This design was run with modified .lib files in place of the original ASAP7 PDK's. Gate delays, capacitances and power were changed (see the excerpt below), so these are not the results of the original ASAP7. The PDK's .lef, .gds and wire RC files are unchanged.

## src/rtl/cpu_ctrl_pkg.sv

```systemverilog
// Shared definitions for the multicycle CPU controller: state encoding,
// instruction classes and the result/ALU-B mux select constants.
package cpu_ctrl_pkg;

  typedef enum logic [3:0] {
    FETCH, DECODE, MEMADR, MEMREAD, MEMWB,
    MEMWRITE, EXECR, EXECI, ALUWB, BRANCH
  } stateT;

  localparam logic [1:0] OP_DP  = 2'd0;
  localparam logic [1:0] OP_MEM = 2'd1;
  localparam logic [1:0] OP_BR  = 2'd2;
  localparam logic [1:0] OP_ILL = 2'd3;

  localparam logic [1:0] RES_ALUOUT    = 2'b00;
  localparam logic [1:0] RES_DATA      = 2'b01;
  localparam logic [1:0] RES_ALURESULT = 2'b10;

  localparam logic [1:0] SRCB_REG  = 2'b00;
  localparam logic [1:0] SRCB_IMM  = 2'b01;
  localparam logic [1:0] SRCB_FOUR = 2'b10;

endpackage

```

## src/rtl/mem_wait_counter.sv

```systemverilog
// Saturating wait counter: cleared on state entry, counts up to loadValue
// and then holds, raising done while it sits at loadValue.
module mem_wait_counter #(
  parameter int CNT_W = 3
) (
  input  logic             clk,
  input  logic             clear,
  input  logic [CNT_W-1:0] loadValue,
  output logic             done
);

  logic [CNT_W-1:0] cnt;

  assign done = (cnt == loadValue);

  always_ff @(posedge clk) begin
    if (clear)      cnt <= '0;
    else if (!done) cnt <= cnt + 1'b1;
  end

endmodule

```

## src/rtl/multicycle_controller.sv

```systemverilog
// Multicycle CPU main controller: Moore FSM sequencing fetch/decode/execute
// with MEM_LAT extra wait cycles on every memory access.
module multicycle_controller
  import cpu_ctrl_pkg::*;
#(
  parameter int MEM_LAT = 0,
  parameter int CNT_W   = 3
) (
  input  logic       clk,
  input  logic       reset,
  input  logic [1:0] Op,
  input  logic       I,
  input  logic       L,
  output logic       PCWrite,
  output logic       AdrSrc,
  output logic       IRWrite,
  output logic       MemWR,
  output logic       RegWR,
  output logic [1:0] ResultSrc,
  output logic       ALUSrcA,
  output logic [1:0] ALUSrcB,
  output logic       ALUOp,
  output logic       Branch,
  output logic [1:0] InmSrc,
  output logic [1:0] RegSrc,
  output logic       Illegal
);

  stateT state, nextState;
  logic  waitDone, illegalQ;

  // Clearing on any state change restarts the wait count on every entry.
  mem_wait_counter #(.CNT_W(CNT_W)) waitCnt (
    .clk      (clk),
    .clear    (reset || (nextState != state)),
    .loadValue(CNT_W'(MEM_LAT)),
    .done     (waitDone)
  );

  always_ff @(posedge clk) begin
    if (reset) begin
      state    <= FETCH;
      illegalQ <= 1'b0;
    end else begin
      state    <= nextState;
      illegalQ <= (state == DECODE) && (Op == OP_ILL);
    end
  end

  always_comb begin
    nextState = state;
    case (state)
      FETCH:    if (waitDone) nextState = DECODE;
      DECODE: begin
        case (Op)
          OP_DP:   nextState = I ? EXECI : EXECR;
          OP_MEM:  nextState = MEMADR;
          OP_BR:   nextState = BRANCH;
          default: nextState = FETCH;
        endcase
      end
      MEMADR:   nextState = L ? MEMREAD : MEMWRITE;
      MEMREAD:  if (waitDone) nextState = MEMWB;
      MEMWRITE: if (waitDone) nextState = FETCH;
      EXECR,
      EXECI:    nextState = ALUWB;
      default:  nextState = FETCH;
    endcase
  end

  // Write strobes are masked while reset is held so nothing commits.
  always_comb begin
    PCWrite   = 1'b0;
    AdrSrc    = 1'b0;
    IRWrite   = 1'b0;
    MemWR     = 1'b0;
    RegWR     = 1'b0;
    ResultSrc = RES_ALUOUT;
    ALUSrcA   = 1'b0;
    ALUSrcB   = SRCB_REG;
    ALUOp     = 1'b0;
    Branch    = 1'b0;
    case (state)
      FETCH: begin
        ALUSrcA   = 1'b1;
        ALUSrcB   = SRCB_FOUR;
        ResultSrc = RES_ALURESULT;
        IRWrite   = waitDone && !reset;
        PCWrite   = waitDone && !reset;
      end
      DECODE: begin
        ALUSrcA   = 1'b1;
        ALUSrcB   = SRCB_FOUR;
        ResultSrc = RES_ALURESULT;
      end
      MEMADR:   ALUSrcB = SRCB_IMM;
      EXECI: begin
        ALUSrcB = SRCB_IMM;
        ALUOp   = 1'b1;
      end
      EXECR:    ALUOp = 1'b1;
      MEMREAD:  AdrSrc = 1'b1;
      MEMWRITE: begin
        AdrSrc = 1'b1;
        MemWR  = !reset;
      end
      MEMWB: begin
        ResultSrc = RES_DATA;
        RegWR     = !reset;
      end
      ALUWB:    RegWR = !reset;
      BRANCH: begin
        ALUSrcB   = SRCB_IMM;
        ResultSrc = RES_ALURESULT;
        Branch    = 1'b1;
      end
      default: ;
    endcase
  end

  assign Illegal   = illegalQ;
  assign InmSrc    = Op;
  assign RegSrc[0] = (Op == OP_BR);
  assign RegSrc[1] = (Op == OP_MEM) && !L;

endmodule

```

## config.mk

```make
export PLATFORM = asap7
export DESIGN_NAME = multicycle_controller
export DESIGN_NICKNAME = d
export VERILOG_FILES = /design/src/rtl/cpu_ctrl_pkg.sv /design/src/rtl/mem_wait_counter.sv /design/src/rtl/multicycle_controller.sv
export SDC_FILE = /design/constraint.sdc
export NUM_CORES = 1
export LEC_CHECK = 0
export CAP_MARGIN = 20
export CORE_MARGIN = 1.2
export CORE_UTILIZATION = 35
export CORNER = TC
export CTS_CLUSTER_SIZE = 12
export DETAILED_ROUTE_END_ITERATION = 6
export DONT_BUFFER_PORTS = 1
export SETUP_SLACK_MARGIN = 40.0
export SLEW_MARGIN = 20
export SYNTH_ARGS = -nofsm -noshare
export SYNTH_HDL_FRONTEND = slang
export SYNTH_HIERARCHICAL = 1
export SYNTH_MINIMUM_KEEP_SIZE = 0
export SYNTH_SLANG_ARGS = --single-unit
export TC_NLDM_LIB_FILES = /design/modified/asap7sc7p5t_AO_RVT_TT_nldm_211120.lib /design/modified/asap7sc7p5t_INVBUF_RVT_TT_nldm_220122.lib /design/modified/asap7sc7p5t_OA_RVT_TT_nldm_211120.lib /design/modified/asap7sc7p5t_SIMPLE_RVT_TT_nldm_211120.lib /design/modified/asap7sc7p5t_SEQ_RVT_TT_nldm_220123.lib
```

## constraint.sdc

```tcl
# times in ps, capacitances in fF
create_clock -name clk -period 705 [get_ports clk]
set_clock_uncertainty 10 [all_clocks]
set_input_delay 0 -clock clk [delete_from_list [all_inputs] [get_ports clk]]
set_output_delay 0 -clock clk [all_outputs]
set_load 3 [all_outputs]
```

## asap7_excerpts/config.mk

```make
# Some lines of asap7/config.mk
# The design's config.mk overrides what is set with ?=.
export DONT_USE_CELLS          = *x1p*_ASAP7* *xp*_ASAP7*
export DONT_USE_CELLS          += SDF* ICG*
export IO_PLACER_H             ?= M4
export IO_PLACER_V             ?= M5
export PLACE_DENSITY ?= 0.60
export MIN_ROUTING_LAYER       ?= M2
export MIN_CLK_ROUTING_LAYER   ?= M4
export MAX_ROUTING_LAYER       ?= M7
```

## asap7_excerpts/tech.lef

```lef
# Some lines of asap7/lef/asap7_tech_1x_201209.lef
LAYER M2
  TYPE ROUTING ;
  DIRECTION HORIZONTAL ;
  WIDTH 0.018 ;
  PITCH 0.045 0.036 ;
END M2
LAYER M3
  TYPE ROUTING ;
  DIRECTION VERTICAL ;
  PITCH 0.036 ;
  WIDTH 0.018 ;
END M3
LAYER M4
  TYPE ROUTING ;
  DIRECTION HORIZONTAL ;
  PITCH 0.048 ;
  WIDTH 0.024 ;
END M4
LAYER M5
  TYPE ROUTING ;
  DIRECTION VERTICAL ;
  PITCH 0.048 ;
  WIDTH 0.024 ;
END M5
LAYER M6
  TYPE ROUTING ;
  DIRECTION HORIZONTAL ;
  PITCH 0.064 ;
  WIDTH 0.032 ;
END M6
LAYER M7
  TYPE ROUTING ;
  DIRECTION VERTICAL ;
  PITCH 0.064 ;
  WIDTH 0.032 ;
  TYPE ROUTING ;
  DIRECTION VERTICAL ;
END M7
# Some lines of asap7/lef/asap7sc7p5t_28_R_1x_220121a.lef
SITE asap7sc7p5t
  CLASS CORE ;
  SIZE 0.054 BY 0.270 ;
END asap7sc7p5t
```

## asap7_excerpts/setRC.tcl

```tcl
# Some lines of asap7/setRC.tcl
# kohm/um and fF/um, for estimates until the routed wires are extracted.
set_layer_rc -layer M2 -resistance 4.62311E-02 -capacitance 1.84542E-01
set_layer_rc -layer M3 -resistance 3.63251E-02 -capacitance 1.53955E-01
set_layer_rc -layer M4 -resistance 2.03083E-02 -capacitance 1.89434E-01
set_layer_rc -layer M5 -resistance 1.93005E-02 -capacitance 1.71593E-01
set_layer_rc -layer M6 -resistance 1.18619E-02 -capacitance 1.76146E-01
set_layer_rc -layer M7 -resistance 1.25311E-02 -capacitance 1.47030E-01
set_wire_rc -signal -resistance 3.23151E-02 -capacitance 1.73323E-01
set_wire_rc -clock -resistance 5.13971E-02 -capacitance 1.44549E-01
```

## asap7_excerpts/modified/cells.lib

```liberty
/* Modified .lib (not the original ASAP7 values) */
/* An excerpt, not the whole library; the values are the modified ones that the flow read. It holds,
   for a selection of cell families, the type with the most instances after synthesis of the first
   run. Some cells of the worst setup path after synthesis of the first run are included. Some of
   that path's arcs have their delay table, with only the index points near the path's slews and
   loads. Where several tables fit an arc's edges, the slowest sets its delay; tables that set no
   delay on this path are left out. The other tables are samples, cut to their first index points.
   All files have the units and conditions of the first. Other cells, attributes and tables are
   omitted. */
/* /design/modified/asap7sc7p5t_AO_RVT_TT_nldm_211120.lib (modified) */
library (asap7sc7p5t_AO_RVT_TT_nldm_211120) {
  delay_model : table_lookup;
  capacitive_load_unit (1,ff);
  leakage_power_unit : "1pW";
  time_unit : "1ps";
  voltage_unit : "1V";
  nom_voltage : 0.7;
  lu_table_template (delay_template_7x7_x1) {
    variable_1 : input_net_transition;
    variable_2 : total_output_net_capacitance;
  }
  cell (AO32x1_ASAP7_75t_R) {
    area : 0.11664;
    leakage_power () {
      value : 74.9372;
    }
    pin (Y) {
      direction : output;
      function : "(A1 * A2 * A3) + (B1 * B2)";
      timing () {
        related_pin : "A1";
        timing_sense : positive_unate;
        timing_type : combinational;
        cell_rise (delay_template_7x7_x1) {
          index_1 ("5, 10");
          index_2 ("0.72, 1.44, 2.88");
          values ( \
            "13.8561, 16.1542, 20.1806", \
            "14.6659, 16.9976, 21.0225" \
          );
        }
      }
    }
    pin (A1) {
      direction : input;
      capacitance : 0.607903;
    }
    pin (A2) {
      direction : input;
      capacitance : 0.504415;
    }
    pin (A3) {
      direction : input;
      capacitance : 0.563046;
    }
    pin (B1) {
      direction : input;
      capacitance : 0.536092;
    }
    pin (B2) {
      direction : input;
      capacitance : 0.485371;
    }
  }
}
/* /design/modified/asap7sc7p5t_INVBUF_RVT_TT_nldm_220122.lib (modified) */
library (asap7sc7p5t_INVBUF_RVT_TT_nldm_211120) {
  lu_table_template (delay_template_7x7_x1) {
    variable_1 : input_net_transition;
    variable_2 : total_output_net_capacitance;
  }
  cell (BUFx2_ASAP7_75t_R) {
    area : 0.0729;
    leakage_power () {
      value : 102.319;
    }
    pin (Y) {
      direction : output;
      function : "A";
      timing () {
        related_pin : "A";
        timing_sense : positive_unate;
        timing_type : combinational;
        cell_rise (delay_template_7x7_x1) {
          index_1 ("5, 10, 20");
          index_2 ("1.44, 2.88");
          values ( \
            "16.9677, 20.2898", \
            "18.7488, 22.0011", \
            "21.9856, 25.2599" \
          );
        }
      }
    }
    pin (A) {
      direction : input;
      capacitance : 0.667849;
    }
  }
  cell (INVx1_ASAP7_75t_R) {
    area : 0.04374;
    leakage_power () {
      value : 39.3923;
    }
    pin (Y) {
      direction : output;
      function : "!A";
      timing () {
        related_pin : "A";
        timing_sense : negative_unate;
        timing_type : combinational;
        cell_rise (delay_template_7x7_x1) {
          index_1 ("5, 10, 20");
          index_2 ("0.72, 1.44");
          values ( \
            "4.55872, 6.49523", \
            "5.74158, 7.66649", \
            "7.65151, 10.0773" \
          );
        }
      }
    }
    pin (A) {
      direction : input;
      capacitance : 0.818305;
    }
  }
}
/* /design/modified/asap7sc7p5t_OA_RVT_TT_nldm_211120.lib (modified) */
library (asap7sc7p5t_OA_RVT_TT_nldm_211120) {
  lu_table_template (delay_template_7x7_x1) {
    variable_1 : input_net_transition;
    variable_2 : total_output_net_capacitance;
  }
  cell (OA211x2_ASAP7_75t_R) {
    area : 0.11664;
    pin (Y) {
      direction : output;
      function : "(A1 * B * C) + (A2 * B * C)";
      timing () {
        related_pin : "A2";
        timing_sense : positive_unate;
        timing_type : combinational;
        cell_fall (delay_template_7x7_x1) {
          index_1 ("10, 20");
          index_2 ("1.44, 2.88");
          values ( \
            "26.3096, 29.4765", \
            "28.6348, 31.7982" \
          );
        }
      }
    }
    pin (A1) {
      direction : input;
      capacitance : 0.541782;
    }
    pin (A2) {
      direction : input;
      capacitance : 0.573768;
    }
    pin (B) {
      direction : input;
      capacitance : 0.437131;
    }
    pin (C) {
      direction : input;
      capacitance : 0.448944;
    }
  }
  cell (OA21x2_ASAP7_75t_R) {
    area : 0.10206;
    leakage_power () {
      value : 131.588;
    }
    pin (Y) {
      direction : output;
      function : "(A1 * B) + (A2 * B)";
    }
    pin (A1) {
      direction : input;
      capacitance : 0.615699;
    }
    pin (A2) {
      direction : input;
      capacitance : 0.649229;
    }
    pin (B) {
      direction : input;
      capacitance : 0.635646;
    }
  }
}
/* /design/modified/asap7sc7p5t_SIMPLE_RVT_TT_nldm_211120.lib (modified) */
library (asap7sc7p5t_SIMPLE_RVT_TT_nldm_211120) {
  lu_table_template (delay_template_7x7_x1) {
    variable_1 : input_net_transition;
    variable_2 : total_output_net_capacitance;
  }
  power_lut_template (power_template_7x7_x1) {
    variable_1 : input_transition_time;
    variable_2 : total_output_net_capacitance;
  }
  cell (AND2x2_ASAP7_75t_R) {
    area : 0.08748;
    leakage_power () {
      value : 121.327;
    }
    pin (Y) {
      direction : output;
      function : "(A * B)";
      internal_power () {
        related_pin : "B";
        rise_power (power_template_7x7_x1) {
          index_1 ("5, 10, 20");
          index_2 ("1.44, 2.88, 5.76");
          values ( \
            "0.101556, 0.106154, 0.110862", \
            "0.0995947, 0.104142, 0.108958", \
            "0.0960613, 0.0987003, 0.1029" \
          );
        }
      }
    }
    pin (A) {
      direction : input;
      capacitance : 0.546158;
    }
    pin (B) {
      direction : input;
      capacitance : 0.594744;
    }
  }
  cell (AND3x4_ASAP7_75t_R) {
    area : 0.20412;
    pin (Y) {
      direction : output;
      function : "(A * B * C)";
      timing () {
        related_pin : "A";
        timing_sense : positive_unate;
        timing_type : combinational;
        cell_fall (delay_template_7x7_x1) {
          index_1 ("5, 10");
          index_2 ("5.76, 11.52, 23.04");
          values ( \
            "16.4297, 19.8909, 26.0069", \
            "17.4273, 20.8899, 27.0091" \
          );
        }
      }
    }
    pin (A) {
      direction : input;
      capacitance : 1.12425;
    }
    pin (B) {
      direction : input;
      capacitance : 1.07671;
    }
    pin (C) {
      direction : input;
      capacitance : 1.11281;
    }
  }
  cell (NOR2x1_ASAP7_75t_R) {
    area : 0.08748;
    leakage_power () {
      value : 51.6996;
    }
    pin (Y) {
      direction : output;
      function : "(!A * !B)";
    }
    pin (A) {
      direction : input;
      capacitance : 1.28174;
    }
    pin (B) {
      direction : input;
      capacitance : 1.30199;
    }
  }
  cell (NOR3x1_ASAP7_75t_R) {
    area : 0.16038;
    pin (Y) {
      direction : output;
      function : "(!A * !B * !C)";
      timing () {
        related_pin : "A";
        timing_sense : negative_unate;
        timing_type : combinational;
        cell_rise (delay_template_7x7_x1) {
          index_1 ("20, 40");
          index_2 ("0.72, 1.44, 2.88");
          values ( \
            "7.87321, 10.0272, 13.5562", \
            "9.83753, 12.5136, 17.0143" \
          );
        }
      }
    }
    pin (A) {
      direction : input;
      capacitance : 1.68428;
    }
    pin (B) {
      direction : input;
      capacitance : 1.63611;
    }
    pin (C) {
      direction : input;
      capacitance : 1.58106;
    }
  }
  cell (OR4x1_ASAP7_75t_R) {
    area : 0.10206;
    leakage_power () {
      value : 74.6146;
    }
    pin (Y) {
      direction : output;
      function : "(A) + (B) + (C) + (D)";
      timing () {
        related_pin : "D";
        timing_sense : positive_unate;
        timing_type : combinational;
        cell_fall (delay_template_7x7_x1) {
          index_1 ("10, 20");
          index_2 ("0.72, 1.44, 2.88, 5.76, 11.52");
          values ( \
            "34.6698, 38.4034, 44.4734, 54.6416, 72.7711", \
            "36.3851, 40.1379, 46.2073, 56.369, 74.5016" \
          );
        }
      }
    }
    pin (A) {
      direction : input;
      capacitance : 0.733295;
    }
    pin (B) {
      direction : input;
      capacitance : 0.678782;
    }
    pin (C) {
      direction : input;
      capacitance : 0.673766;
    }
    pin (D) {
      direction : input;
      capacitance : 0.697695;
    }
  }
  cell (TIELOx1_ASAP7_75t_R) {
    area : 0.04374;
    leakage_power () {
      value : 1.50659;
    }
    pin (L) {
      direction : output;
      function : "0";
    }
  }
  cell (XOR2x2_ASAP7_75t_R) {
    area : 0.16038;
    leakage_power () {
      value : 277.582;
    }
    pin (Y) {
      direction : output;
      function : "(A * !B) + (!A * B)";
      timing () {
        related_pin : "A";
        timing_sense : positive_unate;
        timing_type : combinational;
        when : "!B";
        cell_fall (delay_template_7x7_x1) {
          index_1 ("20, 40, 80");
          index_2 ("1.44, 2.88");
          values ( \
            "24.3027, 27.1567", \
            "29.4585, 32.3142", \
            "37.3564, 40.3508" \
          );
        }
      }
      internal_power () {
        related_pin : "B";
        when : "!A";
        rise_power (power_template_7x7_x1) {
          index_1 ("5, 10");
          index_2 ("1.44, 2.88");
          values ( \
            "0.104971, 0.108254", \
            "0.103486, 0.10695" \
          );
        }
      }
    }
    pin (A) {
      direction : input;
      capacitance : 0.874795;
    }
    pin (B) {
      direction : input;
      capacitance : 0.923429;
    }
  }
}
/* /design/modified/asap7sc7p5t_SEQ_RVT_TT_nldm_220123.lib (modified) */
library (asap7sc7p5t_SEQ_RVT_TT_nldm_220123) {
  lu_table_template (delay_template_7x7) {
    variable_1 : input_net_transition;
    variable_2 : total_output_net_capacitance;
  }
  power_lut_template (passive_power_template_7x1) {
    variable_1 : input_transition_time;
  }
  cell (DFFHQNx1_ASAP7_75t_R) {
    area : 0.2916;
    leakage_power () {
      value : 142.437;
    }
    pin (QN) {
      direction : output;
      function : "IQN";
      timing () {
        related_pin : "CLK";
        timing_sense : non_unate;
        timing_type : rising_edge;
        cell_fall (delay_template_7x7) {
          index_1 ("5, 10, 20");
          index_2 ("2.88, 5.76, 11.52");
          values ( \
            "57.766, 69.9438, 90.1627", \
            "59.4694, 71.6476, 91.8616", \
            "62.6752, 74.8564, 95.0774" \
          );
        }
      }
    }
    pin (CLK) {
      direction : input;
      capacitance : 0.645641;
      internal_power () {
        when : "(!D * !QN)";
        fall_power (passive_power_template_7x1) {
          index_1 ("5, 10, 20");
          values ( \
            "0.384471, 0.382171, 0.378219" \
          );
        }
      }
    }
    pin (D) {
      direction : input;
      capacitance : 0.759998;
    }
    ff (IQN,IQNN) {
      clocked_on : "CLK";
      next_state : "!D";
    }
  }
}
```

# results with the modified .lib
# The excerpt's cells in the synthesized netlist of the first run
[synth_cells_by_type]
columns = ["lib_cell", "n", "total_area_um2"]
rows = [
  ["INVx1", 13, 0.569],
  ["AND2x2", 11, 0.962],
  ["DFFHQNx1", 8, 2.333],
  ["NOR2x1", 7, 0.612],
  ["XOR2x2", 5, 0.802],
  ["BUFx2", 5, 0.364],
  ["OA21x2", 4, 0.408],
  ["AO32x1", 3, 0.350],
  ["OA211x2", 2, 0.233],
  ["OR4x1", 2, 0.204],
  ["AND3x4", 1, 0.204],
  ["NOR3x1", 1, 0.160],
  ["TIELOx1", 1, 0.044],
  ["types not in the excerpt (13)", 27, 3.062],
  ["total", 90, 10.308],
]

# Worst setup path after synthesis of the first run, arc by arc
# OpenSTA, ideal clock, no wires.
[synth_path_start]
path_kind = "reg2reg"
launch_clk_at_ps = 0.0
[synth_arcs]
columns = ["lib_cell", "arc", "edge_in_out", "in_slew_ps", "load_fF", "arc_delay_ps", "t_out_ps"]
rows = [
  ["DFFHQNx1", "CLK->QN", "rise->fall", 0.0, 4.05, 61.0, 61.0],
  ["XOR2x2", "A->Y", "fall->fall", 41.5, 1.12, 29.1, 90.1],
  ["AND3x4", "A->Y", "fall->fall", 9.0, 5.92, 17.3, 107.4],
  ["OA211x2", "A2->Y", "fall->fall", 10.4, 1.35, 26.2, 133.6],
  ["OR4x1", "D->Y", "fall->fall", 12.2, 0.70, 34.9, 168.6],
  ["OR4x1", "D->Y", "fall->fall", 12.8, 4.24, 49.8, 218.3],
  ["NOR3x1", "A->Y", "fall->rise", 34.4, 0.76, 9.4, 227.8],
]
[synth_capture]
arrival_time_ps = 227.8
required_ps = 674.9
path_slack_ps = 447.2

# results with the modified .lib
==> results.cfg, run 1 <==
[cts]
cts_made_buffers = 3
cts_max_level = 1
tritoncts = built
clock_latency_late_sink_ps = 40
clock_path_buffers = 2
clockRootBuffer = BUFx2
tritoncts_num_sinks = 8
cts_setup_buffers = 0
worst_setup_hold_path_clk_slew_ps = 19

[yosys]
yosys_register_bits = 8
synth.top_cells.by_area = DFFHQNx1, AND2x2, XOR2x2, AND3x1, NOR2x1
post_synth_instance_area_sq_um = 10.3
post_synthesis_compound_gate_area_fraction_pct = 15.3
yosys.cell_types.count = 26
synthCells = 90
synth_largest_type_area_fraction_pct = 22.6
synth_fa_ha_area_share_pct = 0
synth_top_flop_cell = DFFHQNx1
synth.avg_cell_area_sq_um = 0.115
synth_largest_area_cell = DFFHQNx1
yosys_warnings = 33
yosysSeqAreaShare_pct = 22.6
synth_async_sr_flop_share_pct = 0
dominant_combinational_cell_family_by_area_after_synthesis = simple AND/OR/NAND/NOR gates
synthXorXnorAreaFrac_pct = 12.7
synth-simple-area-share_pct = 35.9
synth_most_common_cell = INVx1
synth_top_cells_by_count = INVx1, AND2x2, AND3x1, DFFHQNx1, NOR2x1

[layout]
final_layout_size_suffix_gt1_share_pct = 41.5
postLayoutCoreUtil_pct = 44.6
layout_filler_cell_count = 159
antennaDiodeCount = 0
nNetsFinal = 114
stdcell_area_sq_um = 12.2
layout.area.seq_sq_um = 2.33
multi_input_comb_area_sq_um = 6.59
signed_area_change_from_the_synthesized_netlist_to_the_final_layout_pct = 18.5

[timing]
post-route-period-util_pct = 38.0
worst-slew-pin-transition_ps = 113
final.setup.tns_ps = 0
relSlewSlack_pct = 64.8
grt_setup_unrepaired = no
number_of_hold_violations_in_the_final_report = 0
period_needed_ps = 268
setup_viol = 0
fmax_mhz = 3730
drv_slew = 0

[global_route]
global_route.overflow_total = 0
grt_pass1_vias = 751
pin_count_of_the_biggest_net_entering_global_routing = 15
gr-usage-all-layers_pct = 4.45
grt_first_pass_wirelength_um = 334

[placement]
numPortBuffers = 0
detailed_placer_s_ending_hpwl_um = 155
detailed_place.area_sq_um = 10.9
globalplace.congestion = 0.462

[drt]
m4_wirelength_um = 29
wirelength_m2_um = 77
m3WireLength_um = 96
drt-pass1-iter-count = 2
final_wirelength_um = 211
num_vias = 835
vias_per_cell = 5.80
route.detailed.drc = 0
detail_route.iter0.violations = 20
routed_length_per_instance_um = 1.47
detail-route-antenna-nets = 0

[power_and_ir_drop]
p_sw_mw = 0.0276
power_report.internal_total_mw = 0.0246
power.leakage_nw = 8.49
power.sequential.fraction_pct = 34.2
power.density_nw_per_um2 = 4270
power.share.switching_pct = 52.9
combinationalPowerShare_pct = 48.8
worst_ir_drop_vdd_v = 0.00137
power.clock.fraction_pct = 16.9

[setup_path]
crit_fanout = 12
critical_path.startpoint_type = flip-flop
arrival_ps = 286
crit_path_end_kind = flip-flop
criticalPathCategory = reg -> reg
crit_required_ps = 723

[floorplanning]
core_region_area_sq_um = 27.4
io_pins = 23
die_height_um = 7.83
floorplan.die_area_sq_um = 61.2
placementRows = 19
chipWidth_um = 7.83
initial_utilization_pct = 37.6

[run_status]
run_status = finished, final reports clean

[hold_path]
hold_class = in -> reg

[job]
timing.max_cap.violations = 0
[metrics by stage]
step	worst slack, ps	hold slack, ps	power, mW	std cells
final	437	2.99	0.0521	144
after global routing	429	3.24	0.0546	144
after CTS	438	2.59	0.0522	144
after detailed placement	436	-9.91	0.0417	126
after global placement	438	-9.91	0.0416	126
after floorplan	447	-9.33	0.0416	96
[sequential cells by signal (all words and copies together) (netlist names)]
| register | cells |
|---|---|
| waitCnt/cnt | 3 |
| Illegal | 1 |
| state | 4 |
[metal layers]
layer | GRT usage, % | part of all wire (%) | vias to the layer above
M1 | - | - | 324
M2 | 9.51 | 36 | 425
M3 | 8.60 | 45 | 72
M4 | 2.96 | 14 | 14
M5 | 0.706 | 3.3 | 0
M6 | 0 | 0 | 0
M7 | 0 | 0 | -
[critical path, stage by stage (launching register included)]
cell and delay, ps:
DFFHQNx1 94, OA211x2 55, OR4x1 36, OR4x1 50, NOR3x1 10
[path summary, 6_finish.rpt]
check / from / end / slack, ps / depth (start not counted)
worst max-delay path: state[0] / waitCnt/cnt[1] / 437 / 4
worst min-delay path: L / state[2] / 3 / 5
worst max register to register: state[0] / waitCnt/cnt[1] / 437 / 4
worst min register to register: waitCnt/cnt[2] / waitCnt/cnt[2] / 60 / 2
[kinds of logic (layout without fill, tap and decap cells)]
| family | count (synthesis) | after routing |
|---|---|---|
| AND/OR/NAND/NOR | 38 | 38 |
| buffers and inverters | 21 | 31 |
| AO/OA/AOI/OAI | 14 | 14 |
| XOR/XNOR | 8 | 8 |
| flip-flops | 8 | 8 |
| other | 1 | 7 |
[cell type report]
| cell class | instances | area share (%) |
|---|---|---|
| multi-input combinational | 60 | 53.9 |
| tap | 38 | 9.07 |
| inverter | 13 | 4.65 |
| timing repair buffer | 15 | 8.95 |
| sequential | 8 | 19.1 |
| tie | 7 | 2.51 |
| clock buffer | 3 | 1.79 |
[cell usage in the layout, fill, tap and decap left out]
cell type,netlist,final
XNOR2x2,1,1
OA33x2,1,1
OA211x2,2,2
AO32x1,3,3
AO21x1,3,3
NOR2x1,7,7
NOR3x1,1,1
XNOR2x1,1,1
TIELOx1,1,7
OA21x2,4,4
AND3x4,1,1
AND5x1,1,1
AOI211x1,1,1
XOR2x2,5,5
BUFx2,5,18
AND3x1,8,8
INVx1,13,13
AND2x2,11,11
OR4x1,2,2
DFFHQNx1,8,8
AND4x1,5,5
AND2x4,1,1
OR3x1,1,1
XOR2x1,1,1
[power groups by stage]
stage	Clock, mW	Combinational (mW)	Sequential, mW
floorplan	0	0.0259	0.0156
global placement	0	0.0235	0.0181
detailed placement	0	0.0234	0.0182
CTS	0.00887	0.0254	0.0179
global route	0.00943	0.0269	0.0182
finish	0.00882	0.0255	0.0178
[what timing repair did]
action / in CTS / in global routing
hold buffers: 15 / 0
endpoints found under the hold margin: 10 / 0
resized for setup: 0 / 0
Note: power is estimated with default switching activity, not from simulation.
==> run 2: changes to the inputs <==
==> constraint.sdc (replaced) <==
# times in ps, capacitances in fF
create_clock -name clk -period 250 [get_ports clk]
set_clock_uncertainty 10 [all_clocks]
set_input_delay 0 -clock clk [delete_from_list [all_inputs] [get_ports clk]]
set_output_delay 0 -clock clk [all_outputs]
set_load 3 [all_outputs]
# results with the modified .lib
==> run 2 against run 1 <==
The flow now finishes with violations (negative hold slack). Utilization up 5.8 points. Critical path depth up 4. Sequential cell count unchanged. Total power rose to 3.3 times the previous value. First-iteration DRC count down 70%. Register-to-register slack worse by 440 ps. Die area unchanged. Largest power group unchanged.
==> results.cfg, run 2 (synthesis results as in run 1) <==
[floorplanning]
die_height_um = 7.83
floorplan.die_area_sq_um = 61.2
initial_utilization_pct = 37.6
chipWidth_um = 7.83
placementRows = 19
core_region_area_sq_um = 27.4
io_pins = 23

[timing]
setup_viol = 0
post-route-period-util_pct = 99.8
worst_slack_ps = 0.542
fmax_mhz = 4010
drv_slew = 0
number_of_hold_violations_in_the_final_report = 1
worst-slew-pin-transition_ps = 55.8
relSlewSlack_pct = 82.6
period_needed_ps = 249
grt_setup_unrepaired = yes
worst_hold_slack_ps = -0.782
final.setup.tns_ps = 0

[placement]
dpl_worst_slack_ps = -9.29
detailed_placer_s_ending_hpwl_um = 164
numPortBuffers = 0
placed_cells_incl_taps = 138
globalplace.congestion = 0.461

[layout]
nNetsFinal = 127
commonest_non_fill_non_tap_cells_in_the_layout = BUFx3, INVx1, BUFx2, AND2x2
signed_area_change_from_the_synthesized_netlist_to_the_final_layout_pct = 33.9
layout.cells.most_common = BUFx3
largest_reg_flops = 4
antennaDiodeCount = 0
final_layout_size_suffix_gt1_share_pct = 54.6
top_register = state
fin_cells = 157

[setup_path]
worstPathCellList = XOR2x1 -> AND3x4 -> NOR2x2 -> AND3x1 -> OA21x2 -> OA33x2 -> OR4x1 -> NOR3x1
crit_path_top_delay_cell = DFFHQNx1
arrival_ps = 270
regToRegSetupSlack_ps = 0.5
regToRegStartpoint = waitCnt/cnt[2]
worst_path_dominant_cell_family = simple AND/OR/NAND/NOR gates
criticalPathCategory = reg -> reg
critical_path.startpoint_type = flip-flop
crit_required_ps = 271
critical_path.n_buffers_inverters = 0
crit_path_end_kind = flip-flop
worst_r2r_endpoint = waitCnt/cnt[1]
timing.reg2reg.worst_path_depth = 8
crit_fanout = 6
slowest_delay_ps = 61

[cts]
clock_path_buffers = 2
tritoncts = built
worst_setup_hold_path_clk_slew_ps = 20
clock_latency_late_sink_ps = 40
cts_made_buffers = 3
cts_max_level = 1
tritoncts_num_sinks = 8
clockRootBuffer = BUFx2

[hold_path]
min_to = state[2]
hold_depth = 5
hold_start = L
hold_class = in -> reg

[power_and_ir_drop]
power.density_nw_per_um2 = 12300
combinationalPowerShare_pct = 59.1
power.share.switching_pct = 51.0
power.sequential.fraction_pct = 25.9
p_sw_mw = 0.0864
power.leakage_nw = 11.1
power_report.internal_total_mw = 0.0830
worst_ir_drop_vdd_v = 0.00437
power.clock.fraction_pct = 15.1

[drt]
detail-route-antenna-nets = 0
num_vias = 875
final_wirelength_um = 224
detail_route.iter0.violations = 6
drt-pass1-iter-count = 2
vias_per_cell = 5.57
route.detailed.drc = 0
routed_length_per_instance_um = 1.43

[run_status]
run_status = finished with violations
violations_in_the_final_reports = negative hold slack

[job]
timing.max_cap.violations = 0

[global_route]
pin_count_of_the_biggest_net_entering_global_routing = 14
global_route.overflow_total = 0
grt_pass1_vias = 866
grt_first_pass_wirelength_um = 367
gr-usage-all-layers_pct = 4.63
-- run 2: layer usage --
layer  vias up  part of all wire (%)  routed length [um]  track usage [%]
M1         349                     -                   -                -
M2         442                    38                  86             10.2
M3          66                    48                 107             9.55
M4          18                    11                  25             2.20
M5           0                   1.8                   4            0.424
M6           0                     0                   0                0
M7           -                     0                   0                0
-- run 2: how the worst max path moves through the flow --
stage	startpoint	to	slack (ps)	cells after the start
after floorplan	waitCnt/cnt[0]	waitCnt/cnt[1]	-8	8
after global placement	waitCnt/cnt[2]	waitCnt/cnt[1]	-6	8
after detailed placement	waitCnt/cnt[2]	waitCnt/cnt[1]	-9	8
after CTS	waitCnt/cnt[2]	waitCnt/cnt[1]	1	8
after global routing	waitCnt/cnt[2]	waitCnt/cnt[1]	-3	8
final	waitCnt/cnt[2]	waitCnt/cnt[1]	0.5	8
-- run 2: power by group through the flow --
stage	Combinational, mW	Clock [mW]	Sequential (mW)
global route	0.105	0.0265	0.0442
CTS	0.0966	0.0252	0.0436
detailed placement	0.0856	0	0.0441
finish	0.100	0.0255	0.0438
floorplan	0.0730	0	0.0441
global placement	0.0857	0	0.0440
-- run 2: area by class of cell --
class / instances / area [sq um]
clock buffers: 3 / 0.219
fillers: 157 / 13.6
inverters: 13 / 0.569
multi-input cells: 60 / 6.82
flip-flops and latches: 8 / 2.36
well taps: 38 / 1.11
tie cells: 7 / 0.306
repair buffers: 28 / 2.42
-- run 2: worst reg2reg max path: stages (launching register included) --
cell and delay, ps:
DFFHQNx1 61, XOR2x1 24, AND3x4 22, NOR2x2 7
AND3x1 11, OA21x2 19, OA33x2 29, OR4x1 46
NOR3x1 12
-- run 2: metrics by stage --
stage / area (sq um) / total power [mW] / util, %
final: 13.8 / 0.169 / 50.3
after global routing: 13.8 / 0.176 / 50.3
after CTS: 13.4 / 0.165 / 49.0
after detailed placement: 12.0 / 0.130 / 43.8
after global placement: 12.0 / 0.130 / 43.8
after floorplan: 10.6 / 0.117 / -
-- run 2: what timing repair did --
| action | CTS | global route |
|---|---|---|
| hold endpoints to repair | 10 | 0 |
| hold buffers | 11 | 0 |
| setup buffers | 3 | 2 |
| setup endpoints to repair | 6 | 11 |
| pin swaps | 6 | 6 |
| resized for setup | 4 | 7 |
==> run 3: changes to the inputs <==
--- a/config.mk
+++ b/config.mk
@@ -7,11 +7,12 @@
 export LEC_CHECK = 0
 export CAP_MARGIN = 20
 export CORE_MARGIN = 1.2
-export CORE_UTILIZATION = 35
+export CORE_UTILIZATION = 50
 export CORNER = TC
 export CTS_CLUSTER_SIZE = 12
 export DETAILED_ROUTE_END_ITERATION = 6
 export DONT_BUFFER_PORTS = 1
+export PLACE_DENSITY = 0.68
 export SETUP_SLACK_MARGIN = 40.0
 export SLEW_MARGIN = 20
 export SYNTH_ARGS = -nofsm -noshare
# results with the modified .lib
==> run 3 against run 2 <==
The run now ends clean. Cell count fell by 0.64%. Non-clock buffer count rose by 5. Sequential cell count is the same. Worst hold slack better by 4.0 ps. Largest power group unchanged.
==> results.cfg, run 3 (synthesis results as in run 1) <==
[setup_path]
crit_path_top_delay_cell = DFFHQNx1
worst_r2r_endpoint = waitCnt/cnt[1]
critical_path.startpoint_type = flip-flop
timing.reg2reg.worst_path_depth = 6
arrival_ps = 268
crit_required_ps = 269
regToRegSetupSlack_ps = 2
slowest_delay_ps = 58
regToRegStartpoint = waitCnt/cnt[2]
worstPathCellList = XOR2x1 -> AND3x4 -> OA211x2 -> OR4x1 -> OR4x1 -> NOR3x1
crit_path_end_kind = flip-flop
critical-path-top-cell-by-count = OR4x1
criticalPathCategory = reg -> reg
crit_fanout = 6

[cts]
tritoncts = built
clock_latency_late_sink_ps = 41
cts_max_level = 1
worst_setup_hold_path_clk_slew_ps = 18
clock_path_buffers = 2
tritoncts_num_sinks = 8
clockRootBuffer = BUFx2
cts_made_buffers = 3

[power_and_ir_drop]
power.leakage_nw = 11.7
power.density_nw_per_um2 = 12400
worst_ir_drop_vdd_v = 0.00445

[drt]
route.detailed.drc = 0
detail_route.iter0.violations = 11
vias_per_cell = 5.70
drt-pass1-iter-count = 2
num_vias = 889
detail-route-antenna-nets = 0
final_wirelength_um = 228
routed_length_per_instance_um = 1.46

[timing]
grt_setup_unrepaired = yes
relSlewSlack_pct = 84.0
number_of_hold_violations_in_the_final_report = 0
period_needed_ps = 248
worst-slew-pin-transition_ps = 51.2
fmax_mhz = 4030
setup_viol = 0
post-route-period-util_pct = 99.3
worst_hold_slack_ps = 3.20
drv_slew = 0

[floorplanning]
core_region_area_sq_um = 19.4
chipWidth_um = 6.94
io_pins = 23
floorplan.die_area_sq_um = 48.2
placementRows = 16
die_height_um = 6.94
initial_utilization_pct = 53.2

[hold_path]
hold_start = Op[0]
min_to = RegSrc[1]
hold_depth = 1
hold_class = in -> out

[layout]
layout.area.seq_sq_um = 2.36
multi_input_comb_area_sq_um = 6.71
final_layout_size_suffix_gt1_share_pct = 55.6
commonest_non_fill_non_tap_cells_in_the_layout = BUFx2, BUFx3, INVx1, AND2x2
antennaDiodeCount = 0
layout_filler_cell_count = 117
top_register = state
postLayoutCoreUtil_pct = 72.4
nNetsFinal = 132
largest_reg_flops = 4
signed_area_change_from_the_synthesized_netlist_to_the_final_layout_pct = 36.1

[global_route]
grt_pass1_vias = 871
grt_first_pass_wirelength_um = 395
pin_count_of_the_biggest_net_entering_global_routing = 14
gr-usage-all-layers_pct = 6.25
global_route.overflow_total = 0

[placement]
numPortBuffers = 0
detailed_placer_s_ending_hpwl_um = 165
globalplace.congestion = 0.498

[job]
timing.max_cap.violations = 0

[run_status]
run_status = finished, final reports clean
==> run 3: cell types whose count changed in the layout (fill, tap and decap cells not counted), sizes merged <==
| cell | before | now |
|---|---|---|
| BUF | 31 | 36 |
==> run 3: cell type report <==
class | count | area share, %
tie | 7 | 2.18
inverter | 13 | 4.05
multi-input combinational | 60 | 47.8
timing repair buffer | 33 | 20.9
tap | 32 | 6.65
sequential | 8 | 16.8
clock buffer | 3 | 1.56
==> run 3: power breakdown <==
| part | switching, mW | internal [mW] | total [mW] |
|---|---|---|---|
| Sequential | 0.00864 | 0.0345 | 0.0431 |
| Combinational | 0.0624 | 0.0430 | 0.105 |
| Clock | 0.0166 | 0.00878 | 0.0254 |
| Total | 0.0876 | 0.0863 | 0.174 |
==> run 3: timing repair <==
item / 4_1_cts / 5_1_grt
gates resized for setup: 6 / 5
pin swaps: 4 / 9
endpoints found under the hold margin: 10 / 1
hold buffers: 13 / 1
setup buffers: 3 / 3
endpoints found under the setup margin: 6 / 10
==> run 3: stage by stage <==
step | setup TNS [ps] | power, mW | instances | instance area, sq um | worst slack, ps
CTS | 0 | 0.167 | 152 | 13.6 | 0.0210
global placement | -12.8 | 0.132 | 133 | 12.0 | -4.68
global route | -5.38 | 0.182 | 156 | 14.0 | -2.24
floorplan | -20.5 | 0.117 | 96 | 10.6 | -7.81
finish | 0 | 0.174 | 156 | 14.0 | 1.74
detailed placement | -24.3 | 0.132 | 133 | 12.0 | -8.81
==> run 3: critical path, delay by kind of cell (launching register included) <==
family                    cells  cell delay, ps
AOI/OAI and AO/OA             1              28
xor gates and xnor gates      1              26
DFF                           1              58
and+or+nand+nor               4             115
==> run 3: layer usage <==
| layer | wire [um] | up-vias | global-route usage, % |
|---|---|---|---|
| M7 | 0 | - | 0 |
| M1 | - | 359 | - |
| M5 | 12 | 0 | 2.87 |
| M3 | 99 | 66 | 11.5 |
| M6 | 0 | 0 | 0 |
| M4 | 27 | 14 | 2.80 |
| M2 | 88 | 450 | 13.5 |
==> run 3: how the worst max path moves through the flow <==
stage / startpoint / endpoint / slack, ps / cells after the start
global route: waitCnt/cnt[2] / waitCnt/cnt[1] / -2 / 6
finish: waitCnt/cnt[2] / waitCnt/cnt[1] / 2 / 6
detailed placement: waitCnt/cnt[2] / waitCnt/cnt[1] / -9 / 8
global placement: waitCnt/cnt[2] / waitCnt/cnt[0] / -5 / 8
CTS: waitCnt/cnt[2] / waitCnt/cnt[1] / 0.02 / 8
floorplan: waitCnt/cnt[0] / waitCnt/cnt[1] / -8 / 8
